**config.mk**
```make
export PLATFORM = asap7
export DESIGN_NAME = cache_l2_fa
export DESIGN_NICKNAME = d
export VERILOG_FILES = /design/src/rtl/cache_l2_fa.sv
export SDC_FILE = /design/constraint.sdc
export NUM_CORES = 1
export LEC_CHECK = 0
export BUFFER_PORTS_ARGS = -buffer_cell BUFx2_ASAP7_75t_R
export CORE_MARGIN = 1
export CORE_UTILIZATION = 62
export CORNER = BC
export CTS_CLUSTER_DIAMETER = 15
export DETAILED_ROUTE_END_ITERATION = 8
export GPL_TIMING_DRIVEN = 0
export PLACE_DENSITY = 0.8
export SLEW_MARGIN = 20
export SYNTH_ARGS = -nofsm -noshare
export SYNTH_HDL_FRONTEND = slang
export SYNTH_SLANG_ARGS = --single-unit
```
**constraint.sdc**
```tcl
# times in ps, capacitances in fF
create_clock -name clk -period 560 [get_ports clk]
set_input_delay 84 -clock clk [delete_from_list [all_inputs] [get_ports clk]]
set_output_delay 84 -clock clk [all_outputs]
set_load 5 [all_outputs]
```
**src/rtl/cache_l2_fa.sv**
```systemverilog
// cache_l2_fa: second-level cache behind the write-through L1.
// 8-entry fully associative array of 16-bit words, write-back with
// write-allocate and true-LRU replacement. Misses and dirty evictions go to
// main memory over a level req / one-cycle ack handshake.
// Optional feature: define L2_STATS_EN to add saturating hit_cnt/miss_cnt.
module cache_l2_fa #(
    parameter int unsigned ADDR_W  = 7,
    parameter int unsigned DATA_W  = 16,
    parameter int unsigned NUM_ENT = 8,
    parameter int unsigned CNT_W   = 16
) (
    input  logic              clk,
    input  logic              reset,
    input  logic              req,
    input  logic              wren,
    input  logic [ADDR_W-1:0] addr,
    input  logic [DATA_W-1:0] data,
    output logic              ack,
    output logic              hit,
    output logic [DATA_W-1:0] q,
    output logic              busy,
    output logic              mem_req,
    output logic              mem_wren,
    output logic [ADDR_W-1:0] mem_addr,
    output logic [DATA_W-1:0] mem_wdata,
    input  logic [DATA_W-1:0] mem_rdata,
    input  logic              mem_ack
`ifdef L2_STATS_EN
    ,
    output logic [CNT_W-1:0]  hit_cnt,
    output logic [CNT_W-1:0]  miss_cnt
`endif
);

    localparam int unsigned IDX_W = $clog2(NUM_ENT);
    localparam logic [IDX_W-1:0] AGE_MAX = IDX_W'(NUM_ENT - 1);

    typedef enum logic [2:0] {
        StIdle,
        StLookup,
        StEvict,
        StFill,
        StResp
    } state_e;

    state_e state_q, state_d;

    // Cache array
    logic [NUM_ENT-1:0] valid_q;
    logic [NUM_ENT-1:0] dirty_q;
    logic [ADDR_W-1:0]  tag_q  [NUM_ENT];
    logic [DATA_W-1:0]  data_q [NUM_ENT];
    logic [IDX_W-1:0]   age_q  [NUM_ENT];
    logic [IDX_W-1:0]   age_d  [NUM_ENT];

    // Latched request
    logic              req_wren_q;
    logic [ADDR_W-1:0] req_addr_q;
    logic [DATA_W-1:0] req_data_q;

    // Response and memory-side registers
    logic              hit_q;
    logic [DATA_W-1:0] q_q;
    logic [IDX_W-1:0]  victim_q;
    logic              mem_req_q;
    logic              mem_wren_q;
    logic [ADDR_W-1:0] mem_addr_q;
    logic [DATA_W-1:0] mem_wdata_q;

    // Lookup / victim results
    logic              hit_any;
    logic [IDX_W-1:0]  hit_idx;
    logic              inv_any;
    logic [IDX_W-1:0]  inv_idx;
    logic [IDX_W-1:0]  old_idx;
    logic [IDX_W-1:0]  victim;
    logic              need_evict;

    // Entry write port and LRU touch
    logic              ent_we;
    logic [IDX_W-1:0]  ent_idx;
    logic [DATA_W-1:0] ent_data;
    logic              ent_dirty;
    logic              clr_dirty;
    logic              touch;
    logic [IDX_W-1:0]  touch_idx;

    // Parallel tag compare against all valid entries
    always_comb begin
        hit_any = 1'b0;
        hit_idx = '0;
        for (int i = 0; i < NUM_ENT; i++) begin
            if (valid_q[i] && (tag_q[i] == req_addr_q)) begin
                hit_any = 1'b1;
                hit_idx = IDX_W'(i);
            end
        end
    end

    // Victim: lowest-index invalid entry, else the entry with the oldest age
    always_comb begin
        inv_any = 1'b0;
        inv_idx = '0;
        old_idx = '0;
        for (int i = NUM_ENT - 1; i >= 0; i--) begin
            if (!valid_q[i]) begin
                inv_any = 1'b1;
                inv_idx = IDX_W'(i);
            end
        end
        for (int i = 0; i < NUM_ENT; i++) begin
            if (age_q[i] == AGE_MAX) begin
                old_idx = IDX_W'(i);
            end
        end
        victim     = inv_any ? inv_idx : old_idx;
        need_evict = valid_q[victim] && dirty_q[victim];
    end

    // State register
    always_ff @(posedge clk) begin
        if (reset) begin
            state_q <= StIdle;
        end else begin
            state_q <= state_d;
        end
    end

    // Next-state logic
    always_comb begin
        state_d = state_q;
        case (state_q)
            StIdle: begin
                if (req) begin
                    state_d = StLookup;
                end
            end
            StLookup: begin
                if (hit_any) begin
                    state_d = StResp;
                end else if (need_evict) begin
                    state_d = StEvict;
                end else if (req_wren_q) begin
                    state_d = StResp;
                end else begin
                    state_d = StFill;
                end
            end
            StEvict: begin
                if (mem_ack) begin
                    state_d = req_wren_q ? StResp : StFill;
                end
            end
            StFill: begin
                if (mem_ack) begin
                    state_d = StResp;
                end
            end
            StResp: begin
                state_d = StIdle;
            end
            default: begin
                state_d = StIdle;
            end
        endcase
    end

    // FSM outputs; ack and hit exist only in the response cycle
    always_comb begin
        ack  = (state_q == StResp);
        hit  = (state_q == StResp) && hit_q;
        busy = (state_q != StIdle);
    end

    assign q         = q_q;
    assign mem_req   = mem_req_q;
    assign mem_wren  = mem_wren_q;
    assign mem_addr  = mem_addr_q;
    assign mem_wdata = mem_wdata_q;

    // Decide which entry is written / touched this cycle
    always_comb begin
        ent_we    = 1'b0;
        ent_idx   = victim_q;
        ent_data  = req_data_q;
        ent_dirty = 1'b1;
        clr_dirty = 1'b0;
        touch     = 1'b0;
        touch_idx = victim_q;
        case (state_q)
            StLookup: begin
                if (hit_any) begin
                    touch     = 1'b1;
                    touch_idx = hit_idx;
                    if (req_wren_q) begin
                        ent_we  = 1'b1;
                        ent_idx = hit_idx;
                    end
                end else if (!need_evict && req_wren_q) begin
                    // Write miss into a clean or empty slot installs at once
                    ent_we    = 1'b1;
                    ent_idx   = victim;
                    touch     = 1'b1;
                    touch_idx = victim;
                end
            end
            StEvict: begin
                if (mem_ack) begin
                    clr_dirty = 1'b1;
                    if (req_wren_q) begin
                        ent_we = 1'b1;
                        touch  = 1'b1;
                    end
                end
            end
            StFill: begin
                if (mem_ack) begin
                    ent_we    = 1'b1;
                    ent_data  = mem_rdata;
                    ent_dirty = 1'b0;
                    touch     = 1'b1;
                end
            end
            default: begin
            end
        endcase
    end

    // True-LRU: younger-than-touched entries age by one, touched entry becomes 0
    always_comb begin
        for (int i = 0; i < NUM_ENT; i++) begin
            age_d[i] = age_q[i];
        end
        if (touch) begin
            for (int i = 0; i < NUM_ENT; i++) begin
                if (age_q[i] < age_q[touch_idx]) begin
                    age_d[i] = age_q[i] + IDX_W'(1);
                end
            end
            age_d[touch_idx] = '0;
        end
    end

    // Cache array update
    always_ff @(posedge clk) begin
        if (reset) begin
            valid_q <= '0;
            dirty_q <= '0;
            for (int i = 0; i < NUM_ENT; i++) begin
                tag_q[i]  <= '0;
                data_q[i] <= '0;
                age_q[i]  <= IDX_W'(i);
            end
        end else begin
            if (clr_dirty) begin
                dirty_q[victim_q] <= 1'b0;
            end
            if (ent_we) begin
                valid_q[ent_idx] <= 1'b1;
                dirty_q[ent_idx] <= ent_dirty;
                tag_q[ent_idx]   <= req_addr_q;
                data_q[ent_idx]  <= ent_data;
            end
            for (int i = 0; i < NUM_ENT; i++) begin
                age_q[i] <= age_d[i];
            end
        end
    end

    // Capture the request while idle
    always_ff @(posedge clk) begin
        if (reset) begin
            req_wren_q <= 1'b0;
            req_addr_q <= '0;
            req_data_q <= '0;
        end else if ((state_q == StIdle) && req) begin
            req_wren_q <= wren;
            req_addr_q <= addr;
            req_data_q <= data;
        end
    end

    // Response data, hit flag and victim latch
    always_ff @(posedge clk) begin
        if (reset) begin
            hit_q    <= 1'b0;
            q_q      <= '0;
            victim_q <= '0;
        end else begin
            if (state_q == StLookup) begin
                hit_q    <= hit_any;
                victim_q <= victim;
            end
            // Every entry write also carries the word returned to the L1
            if (ent_we) begin
                q_q <= ent_data;
            end else if ((state_q == StLookup) && hit_any) begin
                q_q <= data_q[hit_idx];
            end
        end
    end

    // Memory request: high while in EVICT/FILL; fields load on entry
    always_ff @(posedge clk) begin
        if (reset) begin
            mem_req_q   <= 1'b0;
            mem_wren_q  <= 1'b0;
            mem_addr_q  <= '0;
            mem_wdata_q <= '0;
        end else begin
            mem_req_q <= (state_d == StEvict) || (state_d == StFill);
            if ((state_q == StLookup) && (state_d == StEvict)) begin
                mem_wren_q  <= 1'b1;
                mem_addr_q  <= tag_q[victim];
                mem_wdata_q <= data_q[victim];
            end else if ((state_d == StFill) && (state_q != StFill)) begin
                mem_wren_q <= 1'b0;
                mem_addr_q <= req_addr_q;
            end
        end
    end

`ifdef L2_STATS_EN
    logic [CNT_W-1:0] hit_cnt_q;
    logic [CNT_W-1:0] miss_cnt_q;

    // Saturating hit/miss counters, stepped in the response cycle
    always_ff @(posedge clk) begin
        if (reset) begin
            hit_cnt_q  <= '0;
            miss_cnt_q <= '0;
        end else if (state_q == StResp) begin
            if (hit_q) begin
                if (hit_cnt_q != '1) begin
                    hit_cnt_q <= hit_cnt_q + CNT_W'(1);
                end
            end else begin
                if (miss_cnt_q != '1) begin
                    miss_cnt_q <= miss_cnt_q + CNT_W'(1);
                end
            end
        end
    end

    assign hit_cnt  = hit_cnt_q;
    assign miss_cnt = miss_cnt_q;
`else
    logic [CNT_W-1:0] stats_unused;
    assign stats_unused = '0;
`endif

endmodule

```
[Yosys cells after proc, flatten, opt, wreduce, memory -nomap -nowiden]
Memory sizes are Yosys's and may differ from the RTL's. A register that Yosys moved wholly into a read port is not among the register bits.
Index checks and enable logic that the tools add are counted.
Cells by class
  add/subtract/negate cells: 8
  $lt $le $gt $ge: 15
  eq/ne operators: 22
  muxes and demuxes: 122
  bitwise gates (word level): 14
  reduce and logical (&&, ||, !) cells: 26
Operator list (number)
  2-to-1 mux 3 bit: 60
  2-to-1 mux 16 bit: 5
  equality test 7 bit: 8
  2-to-1 mux 1 bit: 41
  adder 3 x 1 -> 3 bit, second input constant: 8
  bitwise AND 24 bit: 1
  equality test 3 bit, second input constant: 8
  less-than comparator 3 bit: 8
  2-to-1 mux 24 bit: 1
  2-to-1 mux 8 bit: 3
  inverter 24 bit: 1
  2-to-1 mux 7 bit: 3
  logical AND 1 bit: 18
  OR reduction 16 bit: 1
  equality test 3 x 2 -> 1 bit, second input constant: 4
  less-than comparator 3 x 4 -> 1 bit, second input constant: 3
  case mux 3 bit (4 select lines): 1
  demux 3 bit (select 3 bit): 1
  bitwise AND 8 bit: 1
  bitwise mux 8 bit: 1
  inverter 8 bit: 1
  bitwise OR 1 bit: 8
  bitwise OR 8 bit: 1
  OR reduction 7 bit: 1
  other kinds (14): 19
Storage, ports and cells
  register bits after elaboration: 72
  bits in writable memories: 208
  output and inout bits: 44
  logic and storage cells: 222
  memories kept: 3
Memory list
  data_q: words 8, bits a word 16, read ports 2, clocked after memory_dff 1, write ports 8, RTL line 52  | logic [DATA_W-1:0] data_q [NUM_ENT];
  tag_q: words 8, bits a word 7, read ports 9, clocked after memory_dff 0, write ports 8, RTL line 51  | logic [ADDR_W-1:0] tag_q [NUM_ENT];
  age_q: words 8, bits a word 3, read ports 9, clocked after memory_dff 0, write ports 8, RTL line 53  | logic [IDX_W-1:0] age_q [NUM_ENT];

[Depth between registers and ports, before layout]
Gate-level depths: netlist (run 1).
An unclocked memory read counts as a cell.
  depth after elaboration: 27
  gate-level depth with buffers: 20
  gate-level depth less buffers: 14

[Worst setup path after synthesis (run 1)]
OpenSTA, ideal clock, no wires.
  path type: register to register
  start: register valid_q[3]
  end: memory age_q[1][1] in the netlist's numbering
  library setup time: 15.2 ps
  arrival time: 435.5 ps
  required time: 544.8 ps
  slack: 109.3 ps
  stages on the path, launching flop included: 20
  path through: DFFHQNx1 -> BUFx6f -> OR4x1 -> BUFx3 -> OR2x2 -> AO221x1 -> BUFx6f -> NAND2x2 -> AOI211x1 -> OR5x1 -> OA211x2 -> AND2x4 -> AO33x2 -> AO221x1 -> BUFx6f -> BUFx6f -> OA211x2 -> OAI21x1 -> AO21x1 -> OA211x2
RTL lines
  from (decl): RTL line 49  | logic [NUM_ENT-1:0] valid_q;
  from (signal assigned): RTL line 247  | valid_q <= '0;
  from (signal, indexed assignment): RTL line 259  | valid_q[ent_idx] <= 1'b1;
  to (decl): RTL line 53

==> reports/metrics.yaml, run 1 <==
finalHoldViolCount: 0
grt_pass1_vias: 16440
pre_cts_slack_ps: 70.53
clock_latency_ps: 74
total_power_mw: 2.057
worst_r2r_endpoint: "age_q[3][1]"
cts_max_path_buffers: 3
start_util: 0.6275
hold_buffers: 0
critPathArrivalTime_ps: 564
die_h_um: 21.88
final_util: 0.6768
fin_crit_sh: 0.8891
r2r_start: "valid_q[2]"
ff2ff_setup_slack_ps: 62
min-delay-start: "data[3]"
fin_tns_setup_ps: 0
post-dp-hpwl_um: 4875
fmax_mhz: 2008
grt_max_degree: 12
fin_nets: 2026
setup.worst_path.class: "reg2reg"
cts-root-buf: "BUFx4"
avgSynthCellArea_um2: 0.1320
worst_slew_pin_slew_ps: 75.94
postCtsSetupBuffers: 0
rsz0062_at_grt: "no"
ys_types: 40
netlist_area_um2: 245.1
routed_wirelength_um: 6473
hold_class: "in2reg"
netlist_instances: 1857
fin_crit_ps: 497.9
ant_nets: 0
synth_top_cell_by_area: "DFFHQNx1"
cts_sinks: 295
ir_drop_mv: 3.040
leakage_nw: 177.2
drive_gt1_frac: 0.3855
worst-path-max-fanout: 10
fp-row-count: 73
holdPathStages: 2
synth_warnings: 1
skew_ps: 4.941
wl_per_cell_um: 3.009
post_cts_resize_count: 0
yosysTopAreaCellShare: 0.3510
worst_setup_path_end_kind: "register"
syn_to_final_growth_pct: 7.858
synth_seq_cells: 295
outcome: "complete, no violations"
drv_slew: 0
grt_pass1_wl_um: 9491
cts_tree: "built"
synth_area_leaders: "DFFHQNx1 (35%), OAI22x1 (12%), OA211x2 (7.2%)"
core_um2: 390.6
ys_seq_area_frac: 0.3510
design_area_um2: 264.4
placed_area_um2: 255.7
io_pins: 88
reg2reg_depth: 19
slew_headroom: 0.7627
holdPathEnd: "req_data_q[3]"
fin_ws_ps: 62.08
powerDensity_mw_per_mm2: 7782
cap_viol_max_count: 0
grt_overflow_total: 0
synth_common_cells: "DFFHQNx1 (295), OAI22x1 (198), BUFx2 (182)"
setup_violations: 0
drc_errors: 0
first_pass_iters: 4
cts.htree.levels: 2
routabilityCongestion: 0.6554
viasPerCell: 8.863
cts_buffers: 36
num_vias: 19060
crit_required_ps: 626
ys.flop_type: "DFFHQNx1"
clkSlewWorstSetupHoldPaths_ps: 12
synthMostInstantiatedCell: "DFFHQNx1"
async_flop_share: 0
dieArea_um2: 478.8
numPortBuffers: 87
dr.first_iter.drc_count: 483
grt_usage: 0.1584
diodes: 0
fp.dieW_um: 21.88
syn_nets: 1901
critPathLaunchType: "register"
-- cell type report --
| type | count | area, um^2 |
|---|---|---|
| timing repair buffer | 87 | 6.342 |
| inverter | 109 | 4.768 |
| tap | 146 | 4.257 |
| clock buffer | 61 | 8.661 |
| fill | 2035 | 126.2 |
| multi-input combinational | 1256 | 139.4 |
| sequential | 295 | 86.02 |
| buffer | 197 | 14.90 |
-- cell usage in the layout (no fill, tap or decap), types with 5 or more instances in the layout --
cell type / instances
AND3x1: 82
AND2x2: 111
AO33x2: 5
OA21x2: 27
NOR3x1: 6
OR2x2: 52
OR4x1: 17
BUFx6f: 5
BUFx2: 280
OAI21x1: 34
AOI22x1: 6
XNOR2x2: 22
AND4x1: 19
DFFHQNx1: 295
OA211x2: 151
XOR2x2: 34
AO211x2: 6
OAI22x1: 198
INVx1: 109
AOI21x1: 28
NOR2x1: 43
BUFx8: 32
BUFx4f: 12
OR3x1: 72
AO221x1: 11
AOI211x1: 30
AO21x1: 176
BUFx4: 5
MAJx2: 10
BUFx3: 9
NAND2x1: 94
-- metrics by stage --
| stage | hold slack (ps) | instances |
|---|---|---|
| after floorplan | 35.94 | 1857 |
| after global placement | 36.79 | 2090 |
| after detailed placement | 37.30 | 2090 |
| after CTS | 27.39 | 2151 |
| after global routing | 25.00 | 2151 |
| final | 29.73 | 2151 |
-- registers in the layout, indices dropped and copies added (netlist names) --
signal and flops:
victim_q 3, req_addr_q 7, mem_wdata 16, mem_addr 7
q 16, req_data_q 16, req_wren_q 1, valid_q 8
hit_q 1, dirty_q 8, tag_q 56, age_q 24
mem_wren 1, state_q 3, data_q 128
-- worst max-delay path, cell delays in order, from the launching register on --
cell      delay [ps]
DFFHQNx1          54
OR4x1             31
BUFx3             21
OR2x2             20
AO221x1           26
BUFx6f            18
NAND2x2           23
AOI211x1          28
OR3x1             33
AO221x1           23
BUFx3             19
BUFx4f            22
NAND2x1           10
AO33x2            26
OR2x2             21
BUFx6f            18
MAJx2             22
MAJx2             23
AND2x2            18
AO211x2           20
-- how the worst max path moves through the flow --
stage	startpoint	end	slack, ps
after CTS	valid_q[2]	age_q[3][1]	74
after global routing	valid_q[2]	age_q[3][1]	56
after floorplan	valid_q[3]	age_q[1][1]	109
final	valid_q[2]	age_q[3][1]	62
after global placement	valid_q[2]	age_q[3][1]	73
after detailed placement	valid_q[2]	age_q[3][1]	71
-- per-layer routing --
layer,vias to the layer above,routed length (um),share of wire,track usage
M5,2,161,0.025,0.03164
M1,6932,-,-,-
M7,-,0,0,0
M4,172,1137,0.18,0.06905
M6,0,3,0.00046,0
M3,1728,2989,0.46,0.3057
M2,10230,2180,0.34,0.3698
-- cell families (layout without fill, tap and decap cells) --
logic type / count (synthesis) / after routing / share of synthesized area
adder cells (fa/ha/maj): 10 / 10 / 0.005354
flip-flops: 295 / 295 / 0.3510
AO/OA/AOI/OAI: 684 / 684 / 0.3404
XOR/XNOR: 56 / 56 / 0.03664
buffers and inverters: 306 / 454 / 0.08025
AND/OR/NAND/NOR: 506 / 506 / 0.1864
-- report_power, final --
part	total, mW	switching (mW)	internal (mW)	leakage [nW]
clock network	0.665	0.292	0.373	7.14
registers	0.869	0.0209	0.848	48.1
logic	0.523	0.309	0.214	122
total	2.06	0.622	1.43	177
(Power assumes the default switching activity.)
==> run 2, diff against run 1 <==
- BUFFER_PORTS_ARGS: -buffer_cell BUFx2_ASAP7_75t_R -> -buffer_cell BUFx3_ASAP7_75t_R
- CORE_UTILIZATION: 62 -> 40
- PLACE_DENSITY: 0.8 -> 0.56
==> run 2 against run 1 <==
Sequential cell count did not move. Sequential power barely moved. Total power about the same. First-iteration DRC count rose by 17%. Global-route usage decreased by 3.9 points.
==> reports/metrics.yaml, run 2 (synthesis gave the netlist of run 1 again) <==
outcome: "complete, no violations"
worst_path_largest_cell_delay_ps: 55
final_common_cell: "DFFHQNx1"
skew_ps: 8.809
numPortBuffers: 87
timing.hold.ws_ps: 31.43
core_um2: 606.3
routabilityCongestion: 0.6261
io_pins: 88
fin_cells: 2157
layout_common_cells: "DFFHQNx1 (295), OAI22x1 (198), BUFx2 (185)"
rsz0062_at_grt: "no"
cts-root-buf: "BUFx8"
wl_per_cell_um: 3.380
clkSlewWorstSetupHoldPaths_ps: 15
cap_viol_max_count: 0
dieArea_um2: 715.8
place_inst: 2126
worst-path-max-fanout: 10
fill_cells: 3050
ant_nets: 0
cts_tree: "built"
crit_required_ps: 621
cts_buffers: 18
setup_violations: 0
post-dp-hpwl_um: 5544
reg_top3: "data_q x128, tag_q x56, age_q x24"
slew_headroom: 0.7511
powerDensity_mw_per_mm2: 7752
hold_buffers: 0
fin_nets: 2008
fin_tns_setup_ps: 0
path_buf_inv: 5
setup.worst_path.class: "reg2reg"
num_vias: 18820
grt_usage: 0.1194
postCtsSetupBuffers: 0
start_util: 0.4042
grt_overflow_total: 0
finalHoldViolCount: 0
ir_drop_mv: 2.814
diodes: 0
critPathArrivalTime_ps: 561
cp_cell_sequence: "OR4x1 -> BUFx3 -> OR2x2 -> AO221x1 -> BUFx6f -> NAND2x2 -> AOI211x1 -> OR3x1 -> AO221x1 -> BUFx3 -> BUFx4f -> NAND2x1 -> AO33x2 -> OR2x2 -> BUFx6f -> MAJx2 -> MAJx2 -> AND2x2 -> AO211x2"
worst_setup_path_end_kind: "register"
cts_sinks: 295
viasPerCell: 8.725
leakage_nw: 179.6
fin_crit_ps: 500.3
die_h_um: 26.75
drc_errors: 0
fin_crit_sh: 0.8933
cts.htree.levels: 1
top_register: "data_q"
grt_pass1_wl_um: 10350
fmax_mhz: 1999
drv_slew: 0
drive_gt1_frac: 0.3762
clock_latency_ps: 71
dr.first_iter.drc_count: 563
grt_pass1_vias: 16230
first_pass_iters: 4
cpMaxStageDelayCell: "DFFHQNx1"
critPathLaunchType: "register"
hold_class: "in2reg"
fp-row-count: 91
routed_wirelength_um: 7290
worst_slew_pin_slew_ps: 79.65
grt_max_degree: 24
cpLargestDelayFamily: "simple AND/OR/NAND/NOR gates"
post_cts_resize_count: 0
final_util: 0.4381
syn_to_final_growth_pct: 8.382
fp.dieW_um: 26.75
cts_max_path_buffers: 3
largest_register_ffs: 128
==> run 2: cell count changes in the layout (fill, tap and decap cells not counted), sizes merged <==
cell / change
BUF: -34
INV: +3
CKINVDC: +1
==> run 2: report_power, final <==
group	total [mW]	leakage, nW	internal, mW	switching [mW]
registers	0.866	48.1	0.845	0.0210
logic	0.534	124	0.220	0.314
clock network	0.659	7.22	0.354	0.305
total	2.06	180	1.42	0.640
==> run 2: worst paths after layout <==
check	startpoint	to	slack, ps	depth (start not counted)
setup reg to reg	valid_q[2]	age_q[3][1]	60	19
hold / removal	data[14]	req_data_q[14]	31	2
setup / recovery	valid_q[2]	age_q[3][1]	60	19
hold reg to reg	data_q[5][13]	data_q[5][13]	38	1
==> run 2: per-layer routing <==
| layer | global-route usage | routed length, um |
|---|---|---|
| M7 | 0 | 0 |
| M6 | 0 | 2 |
| M5 | 0.01646 | 129 |
| M4 | 0.03587 | 819 |
| M3 | 0.2301 | 3344 |
| M2 | 0.2996 | 2994 |
==> run 2: area by class of cell <==
type | instances | area, um^2 | area share
Timing Repair Buffer | 87 | 7.611 | 0.02865
Inverter | 109 | 4.768 | 0.01795
Clock inverter | 4 | 0.6124 | 0.002305
Clock buffer | 27 | 7.013 | 0.02640
Multi-Input combinational cell | 1256 | 139.4 | 0.5248
Sequential cell | 295 | 86.02 | 0.3238
Tap cell | 182 | 5.307 | 0.01998
Buffer | 197 | 14.90 | 0.05609
==> run 2: worst register-to-register path: stages (launching register included) <==
cell	delay [ps]
DFFHQNx1	55
OR4x1	32
BUFx3	21
OR2x2	21
AO221x1	27
BUFx6f	18
NAND2x2	29
AOI211x1	31
OR3x1	33
AO221x1	24
BUFx3	19
BUFx4f	22
NAND2x1	11
AO33x2	25
OR2x2	21
BUFx6f	18
MAJx2	26
MAJx2	22
AND2x2	18
AO211x2	20
==> run 2: stage by stage <==
stage / area [um^2] / power (mW) / worst slack (ps)
floorplan: 245.1 / 1.330 / 109.3
global placement: 258.0 / 1.424 / 65.72
detailed placement: 258.0 / 1.425 / 65.95
CTS: 265.6 / 2.064 / 70.13
global route: 265.6 / 2.107 / 47.31
finish: 265.6 / 2.059 / 59.73
==> run 3, diff against run 2 <==
- MAX_ROUTING_LAYER: unset -> M5
==> run 3 against run 2 <==
Maximum frequency decreased by 0.51%. Worst setup slack got worse by 2.6 ps. Sequential cell count unchanged. Sequential power hardly changed. Design area is the same. Die area is the same. Total power about the same. Clock power about the same. Register-to-register slack got worse by 3 ps. Final cell count is the same. Critical path type unchanged. Largest power group unchanged.
==> reports/metrics.yaml, run 3 (synthesis gave the netlist of run 1 again) <==
outcome: "complete, no violations"
final_util: 0.4381
clock_latency_ps: 70
cts-root-buf: "BUFx8"
core_um2: 606.3
hold_buffers: 0
post_cts_resize_count: 0
fin_crit_sh: 0.8979
postCtsSetupBuffers: 0
start_util: 0.4042
grt_max_degree: 24
fin_crit_ps: 502.8
fin_tns_setup_ps: 0
finalHoldViolCount: 0
ant_nets: 0
cts.htree.levels: 1
ir_drop_mv: 2.821
cts_max_path_buffers: 3
fp-row-count: 91
worst-path-max-fanout: 10
worst_path_largest_cell_delay_ps: 56
setup_violations: 0
cpLargestDelayFamily: "simple AND/OR/NAND/NOR gates"
skew_ps: 8.380
drv_slew: 0
numPortBuffers: 87
placed_area_um2: 258.0
fill_cells: 3050
crit_required_ps: 622
critPathArrivalTime_ps: 565
cts_buffers: 18
drc_errors: 0
cts_tree: "built"
grt_pass1_vias: 16200
post-dp-hpwl_um: 5544
timing.hold.ws_ps: 31.77
grt_pass1_wl_um: 10360
die_h_um: 26.75
cts_sinks: 295
slew_headroom: 0.7438
cap_viol_max_count: 0
grt_usage: 0.1554
hold_class: "in2reg"
reg_top3: "data_q x128, tag_q x56, age_q x24"
fmax_mhz: 1989
path_buf_inv: 5
routed_wirelength_um: 7279
wl_per_cell_um: 3.375
layout_common_cells: "DFFHQNx1 (295), OAI22x1 (198), BUFx2 (185)"
first_pass_iters: 5
diodes: 0
fp.dieW_um: 26.75
grt_overflow_total: 0
drive_gt1_frac: 0.3762
routabilityCongestion: 0.7015
critPathLaunchType: "register"
cp_cell_sequence: "OR4x1 -> BUFx3 -> OR2x2 -> AO221x1 -> BUFx6f -> NAND2x2 -> AOI211x1 -> OR3x1 -> AO221x1 -> BUFx3 -> BUFx4f -> NAND2x1 -> AO33x2 -> OR2x2 -> BUFx6f -> MAJx2 -> MAJx2 -> AND2x2 -> AO211x2"
powerDensity_mw_per_mm2: 7754
io_pins: 88
cpMaxStageDelayCell: "DFFHQNx1"
syn_to_final_growth_pct: 8.382
worst_setup_path_end_kind: "register"
viasPerCell: 8.704
leakage_nw: 179.6
worst_slew_pin_slew_ps: 82.00
setup.worst_path.class: "reg2reg"
design_area_um2: 265.6
fin_nets: 2008
top_register: "data_q"
total_power_mw: 2.060
dieArea_um2: 715.8
dr.first_iter.drc_count: 528
rsz0062_at_grt: "no"
num_vias: 18780
final_common_cell: "DFFHQNx1"
clkSlewWorstSetupHoldPaths_ps: 16
largest_register_ffs: 128
[run 3: cell counts in the layout (fill, tap and decap cells not counted)]
No cell type changed its count.
[run 3: layout make-up]
cell class | count | area, um^2 | share of cell area
Multi-Input combinational cell | 1256 | 139.4 | 0.5248
Sequential cell | 295 | 86.02 | 0.3238
Tap cell | 182 | 5.307 | 0.01998
Timing Repair Buffer | 87 | 7.611 | 0.02865
Clock inverter | 4 | 0.6124 | 0.002305
Buffer | 197 | 14.90 | 0.05609
Clock buffer | 27 | 7.013 | 0.02640
Inverter | 109 | 4.768 | 0.01795
[run 3: worst paths after layout]
kind,endpoint,cells past startpoint,startpoint,slack [ps]
max,age_q[3][1],19,valid_q[2],57
min,req_addr_q[5],2,addr[5],32
max reg2reg,age_q[3][1],19,valid_q[2],57
min reg2reg,data_q[5][9],1,data_q[5][9],38
[run 3: routing by layer]
metal | global-route usage | up-vias | wire, um
M2 | 0.3013 | 10530 | 3032
M5 | 0.01663 | 0 | 134
M7 | - | - | 0
M1 | - | 6884 | -
M6 | - | 0 | 0
M3 | 0.2302 | 1251 | 3332
M4 | 0.03396 | 106 | 780
[run 3: report_power, final]
group          switching (mW)  total [mW]  internal [mW]  leakage, nW
logic                   0.314       0.534          0.220          124
registers              0.0210       0.866          0.845         48.1
clock network           0.305       0.659          0.354         7.22
total                   0.640        2.06           1.42          180
[run 3: through the flow]
| stage | setup slack, ps | std cells |
|---|---|---|
| floorplan | 109.3 | 1857 |
| global placement | 65.55 | 2126 |
| detailed placement | 65.77 | 2126 |
| CTS | 69.93 | 2157 |
| global route | 47.36 | 2157 |
| finish | 57.18 | 2157 |
